## src/rtl/tx_fifo_ctrl.sv

```systemverilog
// Transmit-layer FIFO bank controller: init/threshold sequencing plus a strict-priority
// VC0-over-VC1 arbiter that routes each popped word to D0 or D1 through a two-stage pipeline.
module tx_fifo_ctrl #(
  parameter int DATA_WIDTH   = 6,
  parameter int DEST_BIT     = 4,
  parameter int UMBRAL_WIDTH = 4
) (
  input  logic                    clk,
  input  logic                    reset_L,
  input  logic                    init,
  input  logic [UMBRAL_WIDTH-1:0] umbral_vc_in,
  input  logic [UMBRAL_WIDTH-1:0] umbral_d_in,
  input  logic                    empty_vc0,
  input  logic                    empty_vc1,
  input  logic [DATA_WIDTH-1:0]   data_vc0,
  input  logic [DATA_WIDTH-1:0]   data_vc1,
  input  logic                    almost_full_d0,
  input  logic                    almost_full_d1,
  input  logic                    full_d0,
  input  logic                    full_d1,
  input  logic                    error_vc0,
  input  logic                    error_vc1,
  input  logic                    error_d0,
  input  logic                    error_d1,
  output logic                    fifo_init_out,
  output logic [UMBRAL_WIDTH-1:0] umbral_vc_out,
  output logic [UMBRAL_WIDTH-1:0] umbral_d_out,
  output logic                    pop_vc0,
  output logic                    pop_vc1,
  output logic                    push_d0,
  output logic                    push_d1,
  output logic [DATA_WIDTH-1:0]   data_out,
  output logic                    idle_out,
  output logic                    active_out,
  output logic                    error_out
);

  typedef enum logic [2:0] {
    ST_RESET  = 3'd0,
    ST_INIT   = 3'd1,
    ST_IDLE   = 3'd2,
    ST_ACTIVE = 3'd3,
    ST_ERROR  = 3'd4
  } state_t;

  state_t                  state_r;
  state_t                  state_nxt_s;
  logic [UMBRAL_WIDTH-1:0] umbral_vc_r;
  logic [UMBRAL_WIDTH-1:0] umbral_d_r;
  logic                    pend_valid_r;
  logic                    pend_src_r;
  logic                    push_d0_r;
  logic                    push_d1_r;
  logic [DATA_WIDTH-1:0]   data_out_r;
  logic [DATA_WIDTH-1:0]   pend_word_s;
  logic                    any_err_s;
  logic                    dest_ok_s;
  logic                    keep_s;

  assign any_err_s = error_vc0 | error_vc1 | error_d0 | error_d1;
  assign dest_ok_s = ~almost_full_d0 & ~almost_full_d1 & ~full_d0 & ~full_d1;
  // The pipeline only advances while the FSM stays in ACTIVE; leaving to ERROR/INIT drops in-flight words.
  assign keep_s    = (state_nxt_s == ST_ACTIVE);

  assign pop_vc0 = (state_r == ST_ACTIVE) & dest_ok_s & ~empty_vc0;
  assign pop_vc1 = (state_r == ST_ACTIVE) & dest_ok_s & empty_vc0 & ~empty_vc1;

  assign umbral_vc_out = umbral_vc_r;
  assign umbral_d_out  = umbral_d_r;
  assign push_d0       = push_d0_r;
  assign push_d1       = push_d1_r;
  assign data_out      = data_out_r;

  // Next-state selection: init low dominates, then error, then the normal flow.
  always_comb begin
    state_nxt_s = state_r;
    case (state_r)
      ST_RESET:  state_nxt_s = ST_INIT;
      ST_INIT: begin
        if (init) state_nxt_s = ST_IDLE;
        else      state_nxt_s = ST_INIT;
      end
      ST_IDLE: begin
        if (!init)                       state_nxt_s = ST_INIT;
        else if (any_err_s)              state_nxt_s = ST_ERROR;
        else if (!empty_vc0 || !empty_vc1) state_nxt_s = ST_ACTIVE;
        else                             state_nxt_s = ST_IDLE;
      end
      ST_ACTIVE: begin
        if (!init)                                       state_nxt_s = ST_INIT;
        else if (any_err_s)                              state_nxt_s = ST_ERROR;
        else if (empty_vc0 && empty_vc1 && !pend_valid_r) state_nxt_s = ST_IDLE;
        else                                             state_nxt_s = ST_ACTIVE;
      end
      ST_ERROR: begin
        if (!init) state_nxt_s = ST_INIT;
        else       state_nxt_s = ST_ERROR;
      end
      default:   state_nxt_s = ST_INIT;
    endcase
  end

  // Moore decodes of the current state.
  always_comb begin
    fifo_init_out = 1'b0;
    idle_out      = 1'b0;
    active_out    = 1'b0;
    error_out     = 1'b0;
    case (state_r)
      ST_IDLE: begin
        fifo_init_out = 1'b1;
        idle_out      = 1'b1;
      end
      ST_ACTIVE: begin
        fifo_init_out = 1'b1;
        active_out    = 1'b1;
      end
      ST_ERROR: begin
        fifo_init_out = 1'b1;
        error_out     = 1'b1;
      end
      default: fifo_init_out = 1'b0;
    endcase
  end

  // Read data of the VC that was popped last cycle.
  always_comb begin
    if (pend_src_r) pend_word_s = data_vc1;
    else            pend_word_s = data_vc0;
  end

  // State register and threshold latches.
  always_ff @(posedge clk or negedge reset_L) begin
    if (!reset_L) begin
      state_r     <= ST_RESET;
      umbral_vc_r <= {UMBRAL_WIDTH{1'b0}};
      umbral_d_r  <= {UMBRAL_WIDTH{1'b0}};
    end else begin
      state_r <= state_nxt_s;
      if (state_r == ST_INIT) begin
        umbral_vc_r <= umbral_vc_in;
        umbral_d_r  <= umbral_d_in;
      end else begin
        umbral_vc_r <= umbral_vc_r;
        umbral_d_r  <= umbral_d_r;
      end
    end
  end

  // Pop-to-push pipeline: pending stage, then registered push/data towards the D FIFOs.
  always_ff @(posedge clk or negedge reset_L) begin
    if (!reset_L) begin
      pend_valid_r <= 1'b0;
      pend_src_r   <= 1'b0;
      push_d0_r    <= 1'b0;
      push_d1_r    <= 1'b0;
      data_out_r   <= {DATA_WIDTH{1'b0}};
    end else begin
      pend_valid_r <= (pop_vc0 | pop_vc1) & keep_s;
      pend_src_r   <= pop_vc1;
      push_d0_r    <= pend_valid_r & keep_s & ~pend_word_s[DEST_BIT];
      push_d1_r    <= pend_valid_r & keep_s & pend_word_s[DEST_BIT];
      if (pend_valid_r && keep_s) data_out_r <= pend_word_s;
      else                        data_out_r <= data_out_r;
    end
  end

endmodule

```

## config.mk

```make
export PLATFORM = asap7
export DESIGN_NAME = tx_fifo_ctrl
export DESIGN_NICKNAME = d
export VERILOG_FILES = /design/src/rtl/tx_fifo_ctrl.sv
export SDC_FILE = /design/constraint.sdc
export NUM_CORES = 1
export LEC_CHECK = 0
export ABC_AREA = 1
export BUFFER_PORTS_ARGS = -buffer_cell BUFx2_ASAP7_75t_R
export CORE_MARGIN = 1.5
export CORE_UTILIZATION = 50
export CORNER = TC
export CTS_BUF_LIST = BUFx4_ASAP7_75t_R BUFx8_ASAP7_75t_R
export DETAILED_ROUTE_END_ITERATION = 12
export PLACE_DENSITY = 0.81
export SLEW_MARGIN = 5
export SYNTH_ARGS = -nofsm -noshare
export SYNTH_HDL_FRONTEND = slang
export SYNTH_SLANG_ARGS = --single-unit
```

## constraint.sdc

```tcl
# times in ps, capacitances in fF
create_clock -name clk -period 360 [get_ports clk]
set_input_delay 36 -clock clk [delete_from_list [all_inputs] [get_ports clk]]
set_output_delay 36 -clock clk [all_outputs]
set_load 5 [all_outputs]
```

# ---- Yosys cells after proc, flatten, opt, wreduce, memory -nomap -nowiden
# Index checks and enable logic that the tools add are counted.
dict set report word_totals {
  reg_bits 21
  latch_bits 0
  ramBits 0
  rom_bits 0
  inputBits 33
  elab_cells 57
  mem_count 0
}
dict set report op_classes {
  addsub 0
  multipliers 0
  div 0
  n_lt_le_gt_ge 0
  eq_ne 5
  shifts 0
  muxes 14
  n_bitwise 22
  n_reduce_logical 8
}
# op count
set ops {}
lappend ops {{3-bit two-way mux} 5}
lappend ops {{3-bit one-hot mux with 4 select lines} 1}
lappend ops {{1-bit AND} 11}
lappend ops {{3-bit by 2-bit equality test with 1-bit output, second input constant} 3}
lappend ops {{1-bit NOT} 7}
lappend ops {{1-bit two-way mux} 6}
lappend ops {{6-bit two-way mux} 1}
lappend ops {{1-bit OR} 4}
lappend ops {{3-bit by 1-bit equality test with 1-bit output, second input constant} 1}
lappend ops {{3-bit equality test, second input constant} 1}
lappend ops {{1-bit logical AND} 3}
lappend ops {{1-bit zero test} 3}
lappend ops {{3-bit OR reduction} 1}
lappend ops {{2-bit two-way mux} 1}
lappend ops {{1-bit logical OR} 1}

# ---- Depth between registers and ports, before layout
# Gate-level depths: netlist of the first run.
dict set report depth {
  ltp_word 9
  mapped_depth 10
}

# ---- Worst setup path before layout of the first run
# Ideal clock, no wire load.
dict set report synth_path {
  path_type {register -> register}
  startpoint {register state_r[1]}
  endpoint {register data_out_r[4] (netlist: data_out[4])}
  setup_ps 23.0
  t_arrival_ps 256.4
  required_time_ps 337.0
  path_slack_ps 80.5
  stages_incl_launch_ff 9
  period_less_slack_ps 279.5
  cell_sequence {DFFASRHQNx1 -> INVx2 -> NAND2x2 -> NOR2x2 -> NAND2x1 -> AOI21x1 -> OAI21x1 -> OAI21x1 -> NAND2x2}
}
dict set report synth_between {
  elab_chain_len 4
}
# item line
set synth_rtl {}
lappend synth_rtl {{start, declared} 46} ;# state_t state_r;
lappend synth_rtl {{start signal, assigned} 139} ;# state_r <= state_nxt_s;
lappend synth_rtl {{3-bit equality test, or another cell as far along} 77} ;# case (state_r)
lappend synth_rtl {{3-bit one-hot mux with 4 select lines (*)} 77}
lappend synth_rtl {{3-bit by 2-bit equality test with 1-bit output (*)} 63} ;# assign keep_s = (state_nxt_s == ST_ACTIVE);
lappend synth_rtl {{1-bit logical AND (*)} 163} ;# if (pend_valid_r && keep_s) data_out_r <= pend_word_s;
lappend synth_rtl {{end signal, assigned} 157} ;# data_out_r <= {DATA_WIDTH{1'b0}};
lappend synth_rtl {{end signal, assigned} 163}
lappend synth_rtl {{end signal, assigned} 164} ;# else data_out_r <= data_out_r;
lappend synth_rtl {{end, declared} 54} ;# logic [DATA_WIDTH-1:0] data_out_r;
# Mark *: on every way between the ends. The rest lies on a longest branch, timed or not.
# A chain may end at the register's enable or synchronous reset.

# ---- Worst setup path in the final report of the first run
dict set report layout_path {
  startpoint {register state_r[1]}
  endpoint {output port pop_vc0}
}
dict set report layout_between {
  elab_chain_len 3
}
# item line
set layout_rtl {}
lappend layout_rtl {{3-bit by 2-bit equality test with 1-bit output} 65} ;# assign pop_vc0 = (state_r == ST_ACTIVE) & dest_ok_s & ~empty_vc0;
lappend layout_rtl {{1-bit AND (2 in series)} 65}
lappend layout_rtl {{end, declared} 28} ;# output logic pop_vc0,
# Every way passes these cells.

==> metrics.md, run 1 <==
| Metric | Value |
|---|---|
| Bufs on Longest Clock Path | 2 |
| Main area contributors after synthesis | DFFASRHQNx1 43%, NOR2x1 8.9%, OAI21x1 6.2%, AO21x1 6.1%, INVx1 6.1% |
| CTS buffer count | 3 |
| Setup TNS | 0 ps |
| Post-CTS resize count | 0 |
| Worst Tran Pin Value | 99.7 ps |
| I/O pin count | 55 |
| Synthesized instance count | 141 |
| HP Class | input port to flip-flop |
| Pre-Repair DR Iteration Count | 2 |
| Post-CTS setup buffer count | 0 |
| PD cells | 9590 mW/mm² |
| Status | finished clean |
| Main combinational cell family by area after synthesis | simple AND/OR/NAND/NOR gates |
| Clock skew | 2.61 ps |
| Layout cell share with drive strength beyond 1 | 0.372 |
| Slew headroom | 0.688 |
| Critical path class | flip-flop to output port |
| Layout Nets | 252 |
| Cell Area, Synth | 18.7 µm² |
| Routed wl M3 | 156 µm |
| Worst-skew pair later-pin latency | 52 ps |
| Final hold violations | 0 |
| Top-count cell post-synth | INVx1 |
| Main synth FF type | DFFASRHQNx1 |
| R2R cell count | 8 |
| Reg-to-Reg End | data_out[4]$_DFFE_PN0P_ |
| Die width | 9.11 µm |
| Final Setup Violations | 0 |
| Synth Register Bits | 21 |
| Synth warn | 1 |
| Remaining global-route overflow | 0 |
| Adder-Cell Fraction of Synth Area | 0 |
| Worst vdd ir | 2.91 mV |
| Setup crit start kind | flip-flop |
| Compound-cell area share of the yosys netlist | 0.160 |
| M4 wire len | 48 µm |
| Clk slew on worst S/H paths | 23 ps |
| Ant. Diodes | 0 |
| XOR/XNOR share of the synthesized area | 0 |
| Layout area overhead | 33.4% |
| DR DRC count | 0 |
| Vias per inst | 5.21 |
| Number of global-route vias before repair | 1370 |
| Crit path capture | pop_vc0 |
| Wl on M2 | 121 µm |
| Synthesized area per cell | 0.132 µm² |
| Sequential area share after synthesis | 0.427 |
| Worst flop-to-flop path startpoint | state_r[1]$_DFF_PN0_ |
| Max Cap Viol | 0 |
| WHS | 2.64 ps |
| CP Data Arrival Time | 276 ps |
| PortBufs | 54 |
| RSZ-0062 raised after global routing | false |
| Fin crit share | 0.868 |
| Die Y | 9.11 µm |
| Crit end category | output port |
| Max Freq | 3.20 GHz |
| Dominant cell type by area after synthesis | DFFASRHQNx1 |
| Post-Route WL | 351 µm |
| Row count | 22 |
| Starting density of the core | 0.519 |
| Asr flop ratio synth | 1.00 |
| Gpl congestion | 0.502 |
| Total Power | 239 µW |
| Core Area | 35.9 µm² |
| Pleak | 16.6 nW |
| Largest net degree at the start of global routing | 22 |
| Critical path startpoint | state_r[1]$_DFF_PN0_ |
| Fin. max-slew vios | 0 |
| Initial drt markers | 8 |
| Post-synthesis simple-gate area fraction | 0.301 |
| # clock sinks | 21 |
| CTS tree | built |
| Post-synth cell types | 24 |
| Total number of vias | 1366 |
| R2R Setup Slk | 68 ps |
| Most frequent cells after synthesis | 26 x INVx1, 21 x DFFASRHQNx1, 19 x NOR2x1, 13 x AO21x1 |
| Final ANT Viol Nets | 0 |
| Root buf cell | BUFx4 |
| Crit-path max FO | 6 |
| WL/cell | 1.34 µm |
| Tot GR Track Use | 0.0555 |
| First-pass GRT wire length | 585 µm |
| Tmin final | 312 ps |
| Placed cell areas | 24.5 µm² |
| Required @ worst endpoint | 324 ps |
| HPWL after DPL | 305 µm |
| Max H-tree Level | 1 |
| Full die area | 83.0 µm² |
| Yosys top cell area share | 0.427 |
| Final instance area | 24.9 µm² |
power breakdown:
group	switching, mW	total [mW]	internal [mW]
registers	0.0135	0.0855	0.0720
logic	0.0745	0.117	0.0422
clock network	0.0206	0.0364	0.0159
total	0.109	0.239	0.130
per-layer routing:
layer,global-route usage,vias up,share of wire
M5,0.0212,0,0.068
M4,0.0408,25,0.14
M1,-,562,-
M6,0,0,0
M3,0.105,82,0.44
M7,0,-,0
M2,0.106,697,0.34
how the worst min path moves through the flow:
| stage | cells after the start | from | end |
|---|---|---|---|
| final | 2 | umbral_d_in[0] | umbral_d_out[0]$_DFFE_PN0P_ |
| after global routing | 2 | umbral_d_in[0] | umbral_d_out[0]$_DFFE_PN0P_ |
| after CTS | 2 | umbral_vc_in[1] | umbral_vc_out[1]$_DFFE_PN0P_ |
| after detailed placement | 1 | reset_L | umbral_d_out[1]$_DFFE_PN0P_ |
| after global placement | 1 | reset_L | umbral_vc_out[2]$_DFFE_PN0P_ |
| after floorplan | 0 | reset_L | data_out[0]$_DFFE_PN0P_ |
layout by cell type (no fill, tap or decap), drive strengths merged, types with 4 or more instances in the layout:
| cell type | count |
|---|---|
| INV | 34 |
| AND3 | 4 |
| AO21 | 13 |
| OAI21 | 10 |
| AOI21 | 4 |
| BUF | 60 |
| NOR2 | 21 |
| NAND2 | 12 |
| TIEHI | 21 |
| AND2 | 6 |
| DFFASRHQN | 21 |
| NAND3 | 7 |
worst max-delay path, cell delays in order, from the launching register on:
cell,delay [ps]
DFFASRHQNx1,87
INVx2,27
NAND3x1,27
NOR2x1,22
INVx1,20
NOR2x1,12
BUFx2,28
metrics by stage:
stage,cells,setup WS (ps),util
2_1_floorplan,161,80.5,-
3_3_place_gp,257,76.6,0.681
3_5_place_dp,257,68.3,0.681
4_1_cts,262,48.6,0.693
5_1_grt,262,38.2,0.693
6_report,262,47.6,0.693
timing repair:
item	in CTS	in global routing
hold endpoints to repair	21	0
setup endpoints to repair	0	0
hold buffers	1	0
area by class of cell:
type	instances	area, µm²
flip-flops and latches	21	7.96
clock inverters	1	0.0583
clock buffers	3	0.306
fillers	202	11.0
repair buffers	57	4.18
inverters	33	1.57
multi-input cells	82	8.60
well taps	44	1.28
tie cells	21	0.919
registers in the layout (all words and copies together) (netlist names):
register / cells
data_out: 6
pend_src_r: 1
pend_valid_r: 1
push_d0: 1
push_d1: 1
state_r: 3
umbral_d_out: 4
umbral_vc_out: 4
cell families after synthesis:
group,count (synthesis)
AND/OR/NAND/NOR,53
buffers and inverters,37
AO/OA/AOI/OAI,29
flip-flops,21
other,1
No activity file was read; power rests on OpenSTA's default activity.
==> inputs of run 2 (changes only) <==
--- a/config.mk
+++ b/config.mk
@@ -14,2 +14,3 @@
 export DETAILED_ROUTE_END_ITERATION = 12
+export HOLD_SLACK_MARGIN = 12.0
 export PLACE_DENSITY = 0.81
==> constraint.sdc (replaced) <==
# times in ps, capacitances in fF
create_clock -name clk -period 360 [get_ports clk]
set_input_delay 72 -clock clk [delete_from_list [all_inputs] [get_ports clk]]
set_output_delay 72 -clock clk [all_outputs]
set_load 5 [all_outputs]
==> metrics.md, run 2 (synthesis gave the netlist of run 1 again) <==
| Metric | Value |
|---|---|
| Clk slew on worst S/H paths | 23 ps |
| Number of global-route vias before repair | 1460 |
| PortBufs | 54 |
| M4 wire len | 53 µm |
| Max H-tree Level | 1 |
| CP Data Arrival Time | 270 ps |
| Die width | 9.11 µm |
| Commonest non-fill, non-tap cells in the layout | 54 x BUFx2, 26 x INVx1, 21 x DFFASRHQNx1, 21 x TIEHIx1, 19 x NOR2x1 |
| Inst Count DP | 257 |
| Max FFs per register | 6 |
| WL/cell | 1.41 µm |
| Max Cap Viol | 0 |
| Root buf cell | BUFx4 |
| Total number of vias | 1380 |
| Die Y | 9.11 µm |
| Required @ worst endpoint | 288 ps |
| Post-CTS setup buffer count | 0 |
| Placed cell areas | 24.5 µm² |
| Routed wl M3 | 171 µm |
| Final ANT Viol Nets | 0 |
| Post-CTS resize count | 0 |
| Final instance area | 24.9 µm² |
| Clock skew | 1.34 ps |
| HP Class | input port to asynchronous set/reset pin |
| Critical path class | flip-flop to output port |
| Filler cell count | 200 |
| Crit end category | output port |
| Wl on M2 | 121 µm |
| Setup TNS | 0 ps |
| Post-Route WL | 370 µm |
| Initial drt markers | 27 |
| Fin. max-slew vios | 0 |
| Tmin final | 342 ps |
| Setup crit start kind | flip-flop |
| Fin cells | 262 |
| Worst-skew pair later-pin latency | 51 ps |
| Remaining global-route overflow | 0 |
| Register area | 7.96 µm² |
| Bufs on Longest Clock Path | 2 |
| Tot GR Track Use | 0.0573 |
| Setup WS pre-CTS | 66.3 ps |
| Final hold violations | 0 |
| Full die area | 83.0 µm² |
| DR DRC count | 0 |
| First-pass GRT wire length | 603 µm |
| Vias per inst | 5.27 |
| Sequential share of power | 0.352 |
| Worst Tran Pin Value | 97.2 ps |
| Max Freq | 2.92 GHz |
| CTS buffer count | 3 |
| Slew headroom | 0.696 |
| Fin crit share | 0.951 |
| Comb power frac | 0.496 |
| Commonest non-fill, non-tap cell in the layout | BUFx2 |
| # clock sinks | 21 |
| PD cells | 9640 mW/mm² |
| Core Area | 35.9 µm² |
| Gpl congestion | 0.498 |
| Worst vdd ir | 3.06 mV |
| Crit-path max FO | 6 |
| Final Setup Violations | 0 |
| Pre-Repair DR Iteration Count | 2 |
| HPWL after DPL | 318 µm |
| Starting density of the core | 0.519 |
| Layout area overhead | 33.4% |
| RSZ-0062 raised after global routing | false |
| CTS tree | built |
| Layout cell share with drive strength beyond 1 | 0.372 |
| Setup ws final | 17.6 ps |
| Largest net degree at the start of global routing | 22 |
| Pleak | 16.7 nW |
| Worst flop-to-flop path startpoint | state_r[2]$_DFF_PN0_ |
| Clock share of power | 0.152 |
| Ant. Diodes | 0 |
| Sw Pwr | 109 µW |
| Critical path startpoint | state_r[2]$_DFF_PN0_ |
| WHS | 27.8 ps |
| I/O pin count | 55 |
| Internal power | 131 µW |
| Hold_buf cts | 0 |
| Area occupied by multi-input gates | 8.60 µm² |
| Sw frac | 0.455 |
| Layout Nets | 252 |
| Status | finished clean |
| Row count | 22 |
## run 2: worst paths after layout
kind / endpoint / slack (ps) / cells past startpoint
max: pop_vc0 / 18 / 5
min: umbral_d_out[1]$_DFFE_PN0P_ / 28 / 1
max reg2reg: data_out[4]$_DFFE_PN0P_ / 77 / 7
min reg2reg: data_out[2]$_DFFE_PN0P_ / 67 / 3
max in group asynchronous: pend_valid_r$_DFF_PN0_ / 309 / 1
min in group clk: umbral_vc_out[2]$_DFFE_PN0P_ / 38 / 2
## run 2: routing by layer
layer	vias up	track usage
M3	92	0.115
M5	2	0.0239
M4	30	0.0388
M6	0	0
M7	-	0
M2	694	0.104
M1	562	-
## run 2: final cells by class
type                            count  share of cell area
Tap cell                           44              0.0515
Clock inverter                      1             0.00234
Timing Repair Buffer               57               0.169
Clock buffer                        3              0.0123
Multi-Input combinational cell     82               0.345
Inverter                           33              0.0632
Tie cell                           21              0.0369
Sequential cell                    21               0.320
## run 2: power groups by stage
stage	sequential, mW	combinational, mW	clock [mW]
2_1_floorplan	0.0849	0.0926	0
3_3_place_gp	0.0867	0.116	0
3_5_place_dp	0.0871	0.118	0
4_1_cts	0.0856	0.118	0.0369
5_1_grt	0.0854	0.124	0.0395
6_report	0.0844	0.119	0.0366
## run 2: critical path, cell delays in order (launching register included)
cell and delay (ps):
DFFASRHQNx1 91, NAND3x1 43, NOR2x1 23, INVx1 20
NOR2x1 12, BUFx2 28
## run 2: stage by stage
| step | power (mW) | utilization |
|---|---|---|
| 6_report | 0.240 | 0.693 |
| 3_5_place_dp | 0.205 | 0.681 |
| 4_1_cts | 0.241 | 0.691 |
| 2_1_floorplan | 0.177 | - |
| 5_1_grt | 0.249 | 0.693 |
| 3_3_place_gp | 0.203 | 0.681 |
==> inputs of run 3 (changes only) <==
- CELL_PAD_IN_SITES_DETAIL_PLACEMENT: unset -> 1
- CELL_PAD_IN_SITES_GLOBAL_PLACEMENT: unset -> 2
- CORE_MARGIN: 1.5 -> 2
- CORE_UTILIZATION: 50 -> 31
- PLACE_DENSITY: 0.81 -> unset
- PLACE_DENSITY_LB_ADDON: unset -> 0.1
- SETUP_SLACK_MARGIN: unset -> 5.0
==> metrics.md, run 3 (synthesis gave the netlist of run 1 again) <==
| Metric | Value |
|---|---|
| Final Setup Violations | 0 |
| Crit-path max cell delay | 80 ps |
| Final ANT Viol Nets | 0 |
| Setup TNS | 0 ps |
| Top delay family on crit path | flip-flops |
| Commonest non-fill, non-tap cell in the layout | BUFx2 |
| WL/cell | 1.61 µm |
| First-pass GRT wire length | 706 µm |
| Tot GR Track Use | 0.0400 |
| Comb power frac | 0.494 |
| CP Data Arrival Time | 267 ps |
| Vias per inst | 5.03 |
| Setup crit start kind | flip-flop |
| PD cells | 9660 mW/mm² |
| Internal power | 137 µW |
| Gpl congestion | 0.530 |
| Crit-path max FO | 6 |
| Final hold violations | 0 |
| RSZ-0062 raised after global routing | false |
| Clk slew on worst S/H paths | 23 ps |
| Worst flop-to-flop path startpoint | state_r[2]$_DFF_PN0_ |
| Max Freq | 2.95 GHz |
| Bufs on Longest Clock Path | 2 |
| Worst vdd ir | 1.57 mV |
| Final instance area | 25.6 µm² |
| Post-Route WL | 445 µm |
| Clock skew | 2.45 ps |
| HP Class | input port to asynchronous set/reset pin |
| Commonest non-fill, non-tap cells in the layout | 54 x BUFx2, 26 x INVx1, 21 x DFFASRHQNx1, 21 x TIEHIx1, 19 x NOR2x1 |
| R2R cell count | 8 |
| Layout Nets | 255 |
| Fin cells | 277 |
| Fin. max-slew vios | 0 |
| Tmin final | 339 ps |
| Max FFs per register | 6 |
| Pleak | 17.2 nW |
| Layout cell share with drive strength beyond 1 | 0.380 |
| Max Cap Viol | 0 |
| Hold_buf cts | 0 |
| Remaining global-route overflow | 0 |
| Pre-Repair DR Iteration Count | 2 |
| Slew headroom | 0.696 |
| Sw Pwr | 110 µW |
| Inst Count DP | 269 |
| Critical-path top delay cell | DFFASRHQNx1 |
| Initial drt markers | 24 |
| DR DRC count | 0 |
| Crit end category | output port |
| Root buf cell | BUFx4 |
| Die width | 11.8 µm |
| Critical path class | flip-flop to output port |
| HPWL after DPL | 381 µm |
| Largest net degree at the start of global routing | 22 |
| Starting density of the core | 0.322 |
| Required @ worst endpoint | 288 ps |
| Layout area overhead | 37.0% |
| Sequential share of power | 0.341 |
| PortBufs | 54 |
| CTS buffer count | 3 |
| Clock share of power | 0.165 |
| Status | finished clean |
| Worst Tran Pin Value | 97.4 ps |
| Total number of vias | 1394 |
| Fin crit share | 0.941 |
| Reg-to-Reg End | data_out[4]$_DFFE_PN0P_ |
| Full die area | 138 µm² |
| Ant. Diodes | 0 |
| Most Frequent Cell on Critical Path | NOR2x1 |
| WP buf/inv | 3 |
| I/O pin count | 55 |
| R2R Setup Slk | 77 ps |
| CTS tree | built |
| CP cell instances | INVx2 -> NAND3x1 -> NOR2x1 -> INVx1 -> NOR2x1 -> BUFx2 |
| Worst-skew pair later-pin latency | 52 ps |
| Max H-tree Level | 1 |
| Row count | 28 |
| Die Y | 11.8 µm |
| Sw frac | 0.446 |
| Placed cell areas | 24.8 µm² |
| Core Area | 58.0 µm² |
| Number of global-route vias before repair | 1409 |
| # clock sinks | 21 |
## run 3: worst max-delay path by stage
| stage | start | to | slack (ps) | cells after the start |
|---|---|---|---|---|
| 2_1_floorplan | state_r[1]$_DFF_PN0_ | data_out[4]$_DFFE_PN0P_ | 81 | 8 |
| 3_3_place_gp | state_r[1]$_DFF_PN0_ | data_out[4]$_DFFE_PN0P_ | 70 | 8 |
| 3_5_place_dp | state_r[1]$_DFF_PN0_ | data_out[4]$_DFFE_PN0P_ | 63 | 8 |
| 4_1_cts | state_r[1]$_DFF_PN0_ | pop_vc0 | 7 | 6 |
| 5_1_grt | state_r[1]$_DFF_PN0_ | pop_vc0 | 8 | 6 |
| 6_report | state_r[1]$_DFF_PN0_ | pop_vc0 | 21 | 6 |
## run 3: power by group through the flow
stage / Combinational [mW] / Sequential, mW / Clock [mW]
after floorplan: 0.0926 / 0.0849 / 0
final: 0.122 / 0.0843 / 0.0407
after global placement: 0.118 / 0.0869 / 0
after global routing: 0.129 / 0.0855 / 0.0439
after detailed placement: 0.119 / 0.0872 / 0
after CTS: 0.119 / 0.0857 / 0.0418
## run 3: area by class of cell
| type | count | area (µm²) |
|---|---|---|
| well taps | 56 | 1.63 |
| inverters | 33 | 1.57 |
| multi-input cells | 82 | 8.60 |
| clock buffers | 4 | 0.408 |
| flip-flops and latches | 21 | 7.96 |
| repair buffers | 60 | 4.46 |
| tie cells | 21 | 0.919 |
| fillers | 426 | 32.4 |
## run 3: routing by layer
| metal | wire [µm] | global-route usage | share of wire | up-vias |
|---|---|---|---|---|
| M4 | 51 | 0.0302 | 0.11 | 29 |
| M3 | 185 | 0.0712 | 0.42 | 75 |
| M5 | 38 | 0.0182 | 0.085 | 0 |
| M2 | 169 | 0.0786 | 0.38 | 722 |
| M6 | 0 | 0 | 0 | 0 |
| M7 | 0 | 0 | 0 | - |
| M1 | - | - | - | 568 |
## run 3: repair_timing
action / CTS / global route
gates resized for setup: 0 / 0
setup endpoints to repair: 0 / 1
setup buffers: 0 / 4
## run 3: per-stage QoR
stage	util	power [mW]	hold slack (ps)	setup slack [ps]
after floorplan	-	0.177	50.8	80.5
after global placement	0.428	0.205	66.2	69.6
after detailed placement	0.428	0.206	67.1	62.7
after CTS	0.435	0.247	30.0	7.14
after global routing	0.441	0.258	29.8	7.74
final	0.441	0.247	28.6	21.2
